$ cat src/rtl/onehot_scan_decoder.sv
// Registered binary-to-one-hot decoder with a valid/ready load port, global
// enable and an autonomous scan mode that walks the active line with a programmable dwell.
module onehot_scan_decoder #(
  parameter  int SEL_W   = 3,
  parameter  int DWELL_W = 8,
  localparam int OUT_W   = 2 ** SEL_W
) (
  input  logic               clk,
  input  logic               rst_n,
  input  logic               en,
  input  logic               mode,
  input  logic               in_valid,
  output logic               in_ready,
  input  logic [SEL_W-1:0]   in_sel,
  input  logic [DWELL_W-1:0] dwell,
  output logic [OUT_W-1:0]   out,
  output logic [SEL_W-1:0]   out_idx,
  output logic               out_valid,
  output logic               wrap
);

  localparam logic [1:0] ST_IDLE = 2'd0;
  localparam logic [1:0] ST_HOLD = 2'd1;
  localparam logic [1:0] ST_SCAN = 2'd2;

  localparam logic [OUT_W-1:0] LINE0 = OUT_W'(1);

  logic [1:0]         state;
  logic [DWELL_W-1:0] cnt;
  logic               accept;

  assign in_ready = en & ~mode & (state != ST_SCAN);
  assign accept   = in_valid & in_ready;

  always_ff @(posedge clk or negedge rst_n) begin
    if (!rst_n) begin
      state     <= ST_IDLE;
      out       <= '0;
      out_idx   <= '0;
      out_valid <= 1'b0;
      wrap      <= 1'b0;
      cnt       <= '0;
    end else begin
      // NOTE: non-blocking default below is overridden by later assignments in
      // the same block, giving a clean one-cycle pulse without a separate clear path.
      wrap <= 1'b0;
      if (!en) begin
        state     <= ST_IDLE;
        out       <= '0;
        out_valid <= 1'b0;
        cnt       <= '0;
      end else if (mode) begin
        if (state != ST_SCAN) begin
          state     <= ST_SCAN;
          out       <= LINE0;
          out_idx   <= '0;
          out_valid <= 1'b1;
          cnt       <= dwell;
        end else if (cnt == '0) begin
          // Rotation brings the top line back to line 0 on wrap-around.
          out     <= {out[OUT_W-2:0], out[OUT_W-1]};
          out_idx <= out_idx + SEL_W'(1);
          wrap    <= &out_idx;
          cnt     <= dwell;
        end else begin
          cnt <= cnt - DWELL_W'(1);
        end
      end else if (state == ST_SCAN) begin
        state <= ST_HOLD;
        cnt   <= '0;
      end else if (accept) begin
        state     <= ST_HOLD;
        out       <= LINE0 << in_sel;
        out_idx   <= in_sel;
        out_valid <= 1'b1;
      end
    end
  end

endmodule

$ cat config.mk
export PLATFORM = asap7
export DESIGN_NAME = onehot_scan_decoder
export DESIGN_NICKNAME = d
export VERILOG_FILES = /design/src/rtl/onehot_scan_decoder.sv
export SDC_FILE = /design/constraint.sdc
export NUM_CORES = 1
export LEC_CHECK = 0
export BUFFER_PORTS_ARGS = -buffer_cell BUFx4_ASAP7_75t_R
export CAP_MARGIN = 20
export CORE_AREA = 2 2 8.3 8.5
export CORNER = TC
export CTS_BUF_LIST = BUFx2_ASAP7_75t_R BUFx4_ASAP7_75t_R BUFx8_ASAP7_75t_R
export CTS_CLUSTER_SIZE = 30
export DETAILED_ROUTE_END_ITERATION = 16
export DIE_AREA = 0 0 10.3 10.5
export PLACE_DENSITY = 0.82
export SETUP_SLACK_MARGIN = 5.0
export SLEW_MARGIN = 20
export SYNTH_ARGS = -nofsm -noshare
export SYNTH_HDL_FRONTEND = slang
export SYNTH_SLANG_ARGS = --single-unit
$ cat constraint.sdc
# times in ps, capacitances in fF
create_clock -name clk -period 350 [get_ports clk]
set_input_delay 105 -clock clk [delete_from_list [all_inputs] [get_ports clk]]
set_output_delay 105 -clock clk [all_outputs]
set_load 5 [all_outputs]
==> results of run 1 <==
## final cells by class
cell class / instances / area [sq um]
Timing Repair Buffer: 36 / 3.57
Inverter: 31 / 1.37
Multi-Input combinational cell: 94 / 9.78
Tap cell: 46 / 1.34
Fill cell: 204 / 12.5
Sequential cell: 23 / 8.72
Clock buffer: 4 / 0.292
Tie cell: 23 / 1.01
## logic make-up after synthesis
| logic type | Yosys count | share of synthesized area (%) |
|---|---|---|
| AO/OA/AOI/OAI | 52 | 28.9 |
| buffers and inverters | 37 | 9.53 |
| XOR/XNOR | 2 | 1.56 |
| other | 1 | 0.213 |
| flip-flops | 23 | 42.5 |
| AND/OR/NAND/NOR | 40 | 17.3 |
## worst register-to-register path, delay by kind of cell (launching register included)
family | cells | stage delay [ps]
AND/OR/NAND/NOR | 1 | 50
AO/OA/AOI/OAI | 3 | 111
flip-flops | 1 | 85
buffers and inverters | 1 | 26
## what timing repair did
item	in CTS	in global routing
setup endpoints to repair	0	1
setup buffers	0	1
hold endpoints to repair	0	0
gates resized for setup	0	1
## routing by layer
metal,vias to the layer above,track usage (%)
M2,888,11.7
M6,0,0
M1,628,-
M5,0,1.26
M3,152,10.3
M7,-,0
M4,15,2.26
## worst paths after layout
check	startpoint	end	slack [ps]
min in group clk	out_idx[2]$_DFFE_PN0P_	out_idx[2]$_DFFE_PN0P_	63
setup reg to reg	cnt[6]$_DFFE_PN0P_	out_idx[0]$_DFFE_PN0P_	59
setup / recovery	state[1]$_DFFE_PN0P_	in_ready	17
max in group asynchronous	rst_n	cnt[0]$_DFFE_PN0P_	271
hold reg to reg	out_idx[2]$_DFFE_PN0P_	out_idx[2]$_DFFE_PN0P_	63
hold / removal	rst_n	cnt[7]$_DFFE_PN0P_	54
## through the flow
stage | hold WS (ps) | total power [uW] | instances | utilization, %
2_1_floorplan | 62.7 | 123 | 177 | -
3_3_place_gp | 64.9 | 143 | 252 | 66.6
3_5_place_dp | 65.9 | 144 | 252 | 66.6
4_1_cts | 58.1 | 177 | 256 | 67.4
5_1_grt | 54.1 | 185 | 257 | 67.6
6_report | 53.9 | 178 | 257 | 67.6
## sequential cells by signal, indices dropped and copies added (netlist names)
name       flops
state          2
out            8
out_idx        3
out_valid      1
cnt            8
wrap           1
## power groups by stage
stage	Combinational (uW)	Sequential (uW)	Clock, uW
2_1_floorplan	51.9	71.4	0
3_3_place_gp	71.0	71.9	0
3_5_place_dp	71.4	72.3	0
4_1_cts	71.8	70.3	35.2
5_1_grt	75.2	70.7	38.7
6_report	72.2	70.1	35.7
## cell usage after synthesis (all sizes together), types with 3 or more instances
library cell  number  area, sq um
AOI21              4        0.467
DFFASRHQN         23         8.72
AND2               8        0.700
OA21              10         1.02
BUF                6        0.598
INV               31         1.36
AO21              11        0.962
OR3                3        0.262
AO32              18         2.10
AND3               8        0.700
NAND2             16         1.40
AND4               3        0.306
## cell usage in the layout (no fill, tap or decap)
master | synthesis | layout
OA211x2 | 2 | 2
AOI211x1 | 2 | 2
OA22x2 | 1 | 1
OA21x2 | 10 | 10
XNOR2x2 | 2 | 2
BUFx3 | 1 | 7
AOI21x1 | 4 | 4
OAI22x1 | 1 | 1
AO21x1 | 11 | 11
INVx1 | 31 | 30
BUFx4 | 0 | 29
NOR2x1 | 2 | 2
BUFx2 | 3 | 4
INVx2 | 0 | 1
AO211x2 | 1 | 1
AO32x1 | 18 | 18
DFFASRHQNx1 | 23 | 23
AND4x1 | 3 | 3
AOI22x1 | 1 | 1
NAND2x1 | 16 | 16
AND2x2 | 8 | 8
TIEHIx1 | 1 | 23
OR3x1 | 3 | 3
OAI21x1 | 1 | 1
AND3x1 | 8 | 8
==> summary.txt, run 1 <==
status: finished, final reports clean
area of the core: 38.6 sq um
Worst Reg2Reg Path Length in Cells: 5
CTS Buf Count: 3
Antenna Cells: 0
Design Area, Final: 26.1 sq um
pre-CTS setup slack: 19.3 ps
Top Layer Used: M5
Int Power: 108 uW
Mapped Cells: 155
RSZ-0062 raised after global routing: false
critical path peak fanout: 5
CP arrival: 228 ps
flops & latches, synth: 23
post-DR vias/cell: 6.55
Fin Setup TNS: 0 ps
M3 wire length: 224 microns
post-detail-place hpwl: 362 microns
ordered cell list for the critical path: INVx2 > NAND2x1 > AND2x2 > BUFx4
Logic pwr share: 40.5%
crit-path leading delay family: flip-flops
Max Fclk: 3010 MHz
crit path launch type: flop
Residual DRC: 0
Cell Area, Synth: 20.5 sq um
final hold vios: 0
fin crit share: 95.0%
share of cells above drive strength 1: 30.8%
MaxCap Viol Count: 0
Pwr Density: 6830 nW/um^2
Final WS setup: 17.5 ps
initial core utilization: 53.2%
skew final: 5.07 ps
GRT Resource Usage Total: 5.27%
M4 WL post-DR: 69 microns
crit-path max cell delay: 73 ps
first-iteration detailed-routing DRC count: 26
placed inst area: 25.7 sq um
Final nets: 228
remaining global-route overflow: 0
sequential share of power: 39.4%
Routed Antenna Nets: 0
ys async rst share: 100%
largest net degree at the start of global routing: 24
WP depth: 4
NetSw: 70.5 uW
required time worst endpoint: 245 ps
CP endpoint kind: output port
hold-fix buffers at CTS: 0
synth warn: 1
register area share after synthesis: 42.5%
Worst path slowest cell: DFFASRHQNx1
M2 wire length: 159 microns
P&R area growth vs syn: 27.2%
IO buf count: 29
DIE AREA: 108 sq um
H-Tree Depth: 1
static leakage: 0.0181 uW
worst skew pair latency: 50 ps
setup violators final: 0
# IOs: 30
Slew @ Worst Pin: 73.8 ps
clock sink total: 23
drt pass-1 iters: 3
Min Clock Period, post-route: 333 ps
CTS tree: built
Vias: 1683
slew margin rel.: 76.9%
post-synth cell types: 24
Slew Viols, Final: 0
Die Span Y: 10.5 microns
crit path kind: flop to output port
Switching Fraction: 39.6%
synthesized area per cell: 0.132 sq um
Hold/Removal Path Class: input pin to async pin
Die Span X: 10.3 microns
CP bufs+invs: 2
first-pass GRT wire length: 763 microns
Synth Flop Type: DFFASRHQNx1
num rows: 23
wire length per cell: 1.81 microns
largest vdd supply drop: 2.55 mV
final WL: 465 microns
Root Buffer: BUFx2
vias in the first global route: 1538
Worst-path clk slew: 41 ps
gpl congestion: 0.519
Clock Power Share: 20.1%
Max clock buf depth: 2
Power figures use the tool's default switching activity.
==> inputs of run 2 (changes only) <==
==> constraint.sdc (replaced) <==
# times in ps, capacitances in fF
create_clock -name clk -period 378 [get_ports clk]
set_input_delay 113.4 -clock clk [delete_from_list [all_inputs] [get_ports clk]]
set_output_delay 113.4 -clock clk [all_outputs]
set_load 5 [all_outputs]
==> run 2 against run 1 <==
Against the previous run: count of clock-buffer cells in the layout shrank 1; largest power group unchanged; power shrank 9.0%; die area is the same; largest cell class unchanged.
==> summary.txt, run 2 (synthesis results as in run 1) <==
Max clock buf depth: 2
Worst-path clk slew: 41 ps
CP arrival: 238 ps
largest vdd supply drop: 2.06 mV
fin crit share: 93.0%
wire length per cell: 1.84 microns
P&R area growth vs syn: 26.2%
Vias: 1666
hold-fix buffers at CTS: 0
clock sink total: 23
most common cell after layout, fill and taps aside: INVx1
MaxCap Viol Count: 0
slew margin rel.: 75.3%
setup violators final: 0
critical path peak fanout: 5
CTS tree: built
static leakage: 0.0178 uW
Min Hold Slack: 63.5 ps
Min Clock Period, post-route: 352 ps
Hold/Removal Path Class: flop to flop
Slew Viols, Final: 0
final hold vios: 0
CTS Buf Count: 3
Antenna Cells: 0
Worst Reg2Reg Path Length in Cells: 5
pre-CTS setup slack: 33.5 ps
area of the core: 38.6 sq um
RSZ-0062 raised after global routing: false
Fin Setup TNS: 0 ps
Slew @ Worst Pin: 79.1 ps
# IOs: 30
worst skew pair latency: 50 ps
status: finished, final reports clean
num rows: 23
Die Span Y: 10.5 microns
crit path launch type: flop
Util after Layout: 67.1%
H-Tree Depth: 1
vias in the first global route: 1592
post-detail-place hpwl: 367 microns
Hold Path Depth: 1
most frequent cells in the layout: INVx1 (31), BUFx4 (29), DFFASRHQNx1 (23), TIEHIx1 (23), AO32x1 (18)
Routed Antenna Nets: 0
Die Span X: 10.3 microns
Max Fclk: 2840 MHz
Pwr Density: 6260 nW/um^2
first-iteration detailed-routing DRC count: 37
drt pass-1 iters: 3
DIE AREA: 108 sq um
required time worst endpoint: 265 ps
Critical Path Start: state[1]$_DFFE_PN0P_
Final nets: 226
HP Start: out_idx[2]$_DFFE_PN0P_
initial core utilization: 53.2%
worst flop-to-flop path startpoint: cnt[0]$_DFFE_PN0P_
gpl congestion: 0.526
CP endpoint kind: output port
share of cells above drive strength 1: 29.7%
Top Registers: cnt x8, out x8, out_idx x3
IO buf count: 29
post-DR vias/cell: 6.53
M2 wire length: 167 microns
M4 WL post-DR: 54 microns
Residual DRC: 0
largest net degree at the start of global routing: 24
skew final: 5.57 ps
crit path kind: flop to output port
GRT Resource Usage Total: 5.23%
remaining global-route overflow: 0
M3 wire length: 229 microns
Final WS setup: 26.5 ps
first-pass GRT wire length: 759 microns
Root Buffer: BUFx2
final WL: 468 microns
-- run 2: cell type report --
| class | count | area (sq um) |
|---|---|---|
| fillers | 214 | 12.7 |
| flip-flops and latches | 23 | 8.72 |
| multi-input cells | 94 | 9.78 |
| well taps | 46 | 1.34 |
| clock inverters | 1 | 0.0583 |
| clock buffers | 3 | 0.219 |
| repair buffers | 34 | 3.40 |
| tie cells | 23 | 1.01 |
| inverters | 31 | 1.36 |
-- run 2: path summary, 6_finish.rpt --
path	slack [ps]	end
worst max-delay path	26	in_ready
worst min-delay path	64	out_idx[2]$_DFFE_PN0P_
worst max register to register	70	out_idx[2]$_DFFE_PN0P_
worst min register to register	64	out_idx[2]$_DFFE_PN0P_
max in group asynchronous	291	cnt[0]$_DFFE_PN0P_
min in group asynchronous	65	cnt[7]$_DFFE_PN0P_
-- run 2: through the flow --
step / total power, uW / cells / cell area, sq um
after floorplan: 114 / 177 / 21.5
after global placement: 131 / 250 / 25.5
after detailed placement: 132 / 250 / 25.5
after CTS: 163 / 255 / 25.9
after global routing: 168 / 255 / 25.9
final: 162 / 255 / 25.9
-- run 2: routing by layer --
layer / global-route usage (%) / share of wire (%) / up-vias
M1: - / - / 624
M2: 11.2 / 36 / 897
M3: 10.6 / 49 / 128
M4: 1.93 / 12 / 17
M5: 1.68 / 3.4 / 0
M6: 0 / 0 / 0
M7: 0 / 0 / -
-- run 2: repair_timing --
item	4_1_cts	5_1_grt
endpoints found under the setup margin	1	0
endpoints found under the hold margin	0	0
resized for setup	0	0
setup buffers	1	0
-- run 2: worst max-delay path, stage by stage, from the launching register on --
cell,delay [ps]
DFFASRHQNx1,70
INVx1,28
NAND2x1,26
AND2x2,32
BUFx4,31
-- run 2: power breakdown --
| part | switching (uW) | total [uW] | internal [uW] |
|---|---|---|---|
| logic | 35.8 | 65.7 | 29.9 |
| clock network | 22.4 | 31.3 | 8.96 |
| registers | 7.16 | 65.1 | 57.9 |
| total | 65.3 | 162 | 96.8 |
==> inputs of run 3 (changes only) <==
--- a/config.mk
+++ b/config.mk
@@ -7,13 +7,13 @@
 export LEC_CHECK = 0
 export BUFFER_PORTS_ARGS = -buffer_cell BUFx4_ASAP7_75t_R
 export CAP_MARGIN = 20
-export CORE_AREA = 2 2 8.3 8.5
+export CORE_AREA = 2 2 8.4 8.6
 export CORNER = TC
 export CTS_BUF_LIST = BUFx2_ASAP7_75t_R BUFx4_ASAP7_75t_R BUFx8_ASAP7_75t_R
 export CTS_CLUSTER_SIZE = 30
 export DETAILED_ROUTE_END_ITERATION = 16
-export DIE_AREA = 0 0 10.3 10.5
-export PLACE_DENSITY = 0.82
+export DIE_AREA = 0 0 10.4 10.6
+export PLACE_DENSITY = 0.83
 export SETUP_SLACK_MARGIN = 5.0
 export SLEW_MARGIN = 20
 export SYNTH_ARGS = -nofsm -noshare
==> constraint.sdc (replaced) <==
# times in ps, capacitances in fF
create_clock -name clk -period 300 [get_ports clk]
set_input_delay 90 -clock clk [delete_from_list [all_inputs] [get_ports clk]]
set_output_delay 90 -clock clk [all_outputs]
set_load 5 [all_outputs]
==> run 3 against run 2 <==
Against the previous run: die area up 1.9%; hold slack lost 23 ps; highest routed layer unchanged; first-iteration DRC count grew 16%; largest power group unchanged; via count increased by 0.78%; combinational power grew 35%; core utilization grew 1.5 points; sequential power rose by 24%; worst setup slack worse by 17 ps; register-to-register slack worse by 53 ps.
==> summary.txt, run 3 (synthesis results as in run 1) <==
Final nets: 235
Max Fclk: 3440 MHz
crit path launch type: flop
P&R area growth vs syn: 31.2%
FF+latch area: 8.72 sq um
hold-fix buffers at CTS: 0
Worst-path clk slew: 41 ps
fin crit share: 96.8%
most common cell after layout, fill and taps aside: INVx1
worst skew pair latency: 49 ps
IO buf count: 29
Min Clock Period, post-route: 290 ps
Residual DRC: 0
first-pass GRT wire length: 732 microns
# IOs: 30
GRT Resource Usage Total: 4.95%
RSZ-0062 raised after global routing: true
static leakage: 0.0195 uW
final hold vios: 0
CTS tree: built
Top Registers: cnt x8, out x8, out_idx x3
Routed Antenna Nets: 0
largest vdd supply drop: 3.47 mV
placed inst area: 26.3 sq um
Die Span Y: 10.6 microns
final WL: 451 microns
Worst path slowest cell: DFFASRHQNx1
Vias: 1679
num rows: 23
share of cells above drive strength 1: 33.5%
area of the core: 39.2 sq um
first-iteration detailed-routing DRC count: 43
DIE AREA: 110 sq um
post-detail-place hpwl: 365 microns
Fin Setup TNS: 0 ps
vias in the first global route: 1578
required time worst endpoint: 210 ps
clock sink total: 23
critical path peak fanout: 4
ordered cell list for the critical path: BUFx3 > NAND2x2 > AND2x4 > BUFx6f
Min Hold Slack: 41.0 ps
CP arrival: 200 ps
status: finished, final reports clean
Pwr Density: 7780 nW/um^2
MaxCap Viol Count: 0
CP endpoint kind: output port
multi-input logic area: 9.90 sq um
setup violators final: 0
slew margin rel.: 78.5%
H-Tree Depth: 1
wire length per cell: 1.71 microns
most frequent cells in the layout: INVx1 (30), BUFx4 (28), DFFASRHQNx1 (23), TIEHIx1 (23), AO32x1 (18)
drt pass-1 iters: 3
Slew @ Worst Pin: 68.9 ps
gpl congestion: 0.489
Slew Viols, Final: 0
skew final: 4.81 ps
largest net degree at the start of global routing: 24
filler cell count: 215
initial core utilization: 52.2%
crit path kind: flop to output port
Design Area, Final: 26.9 sq um
Hold/Removal Path Class: input pin to async pin
crit-path max cell delay: 69 ps
CTS Buf Count: 3
Root Buffer: BUFx2
Die Span X: 10.4 microns
Util after Layout: 68.6%
Max clock buf depth: 2
post-DR vias/cell: 6.36
remaining global-route overflow: 0
Antenna Cells: 0
run 3: cell count changes in the layout (fill, tap and decap cells not counted):
cell / change
NAND2x2: +1
AND2x4: +1
INVx1: -1
INVx2: +1
BUFx3: +8
AND2x2: -1
BUFx6f: +2
NAND2x1: -1
BUFx4: -1
run 3: path summary, 6_finish.rpt:
path                       slack [ps]                      to  cells after the start                    from
setup / recovery                   10                in_ready                      4    state[0]$_DFFE_PN0P_
hold / removal                     41      out[6]$_DFFE_PN0P_                      1                   rst_n
max in group asynchronous         238      cnt[4]$_DFFE_PN0P_                      1                   rst_n
min in group clk                   65      cnt[7]$_DFFE_PN0P_                      2                dwell[7]
hold reg to reg                    67  out_idx[2]$_DFFE_PN0P_                      1  out_idx[2]$_DFFE_PN0P_
setup reg to reg                   17  out_idx[2]$_DFFE_PN0P_                      5      cnt[1]$_DFFE_PN0P_
run 3: what timing repair did:
item | in CTS | in global routing
setup buffers | 1 | 1
pin swaps | 1 | 1
endpoints found under the setup margin | 1 | 1
gates cloned | 0 | 0
resized for setup | 5 | 0
hold endpoints to repair | 0 | 0
run 3: metrics by stage:
stage                     setup WS [ps]  total power [uW]  cells
after CTS                          8.19               209    263
after global routing               4.34               216    264
after detailed placement           11.4               170    258
after global placement             12.3               169    258
after floorplan                    31.6               144    177
final                              9.71               209    264
run 3: where the power goes:
| group | total (uW) | leakage (uW) | switching [uW] | internal, uW |
|---|---|---|---|---|
| combinational | 88.7 | 0.0156 | 47.1 | 41.6 |
| sequential | 80.9 | 0.00364 | 7.97 | 72.9 |
| clock | 39.6 | 0.000256 | 28.3 | 11.3 |
run 3: layout make-up:
class / instances / share of cell area, %
Inverter: 31 / 5.09
Timing Repair Buffer: 43 / 15.9
Tie cell: 23 / 3.74
Multi-Input combinational cell: 94 / 36.8
Clock buffer: 3 / 0.813
Tap cell: 46 / 4.99
Clock inverter: 1 / 0.217
Sequential cell: 23 / 32.4
run 3: critical path, delay by kind of cell (launching register included):
family                 cells  cell delay, ps
buffers and inverters      2              46
AND/OR/NAND/NOR            2              35
flip-flops                 1              69
run 3: layer usage:
metal / vias to the layer above / wire length [microns] / global-route usage [%]
M7: - / 0 / 0
M6: 0 / 0 / 0
M5: 0 / 19 / 1.32
M4: 24 / 42 / 1.26
M3: 123 / 236 / 10.9
M2: 890 / 153 / 10.3
M1: 642 / - / -
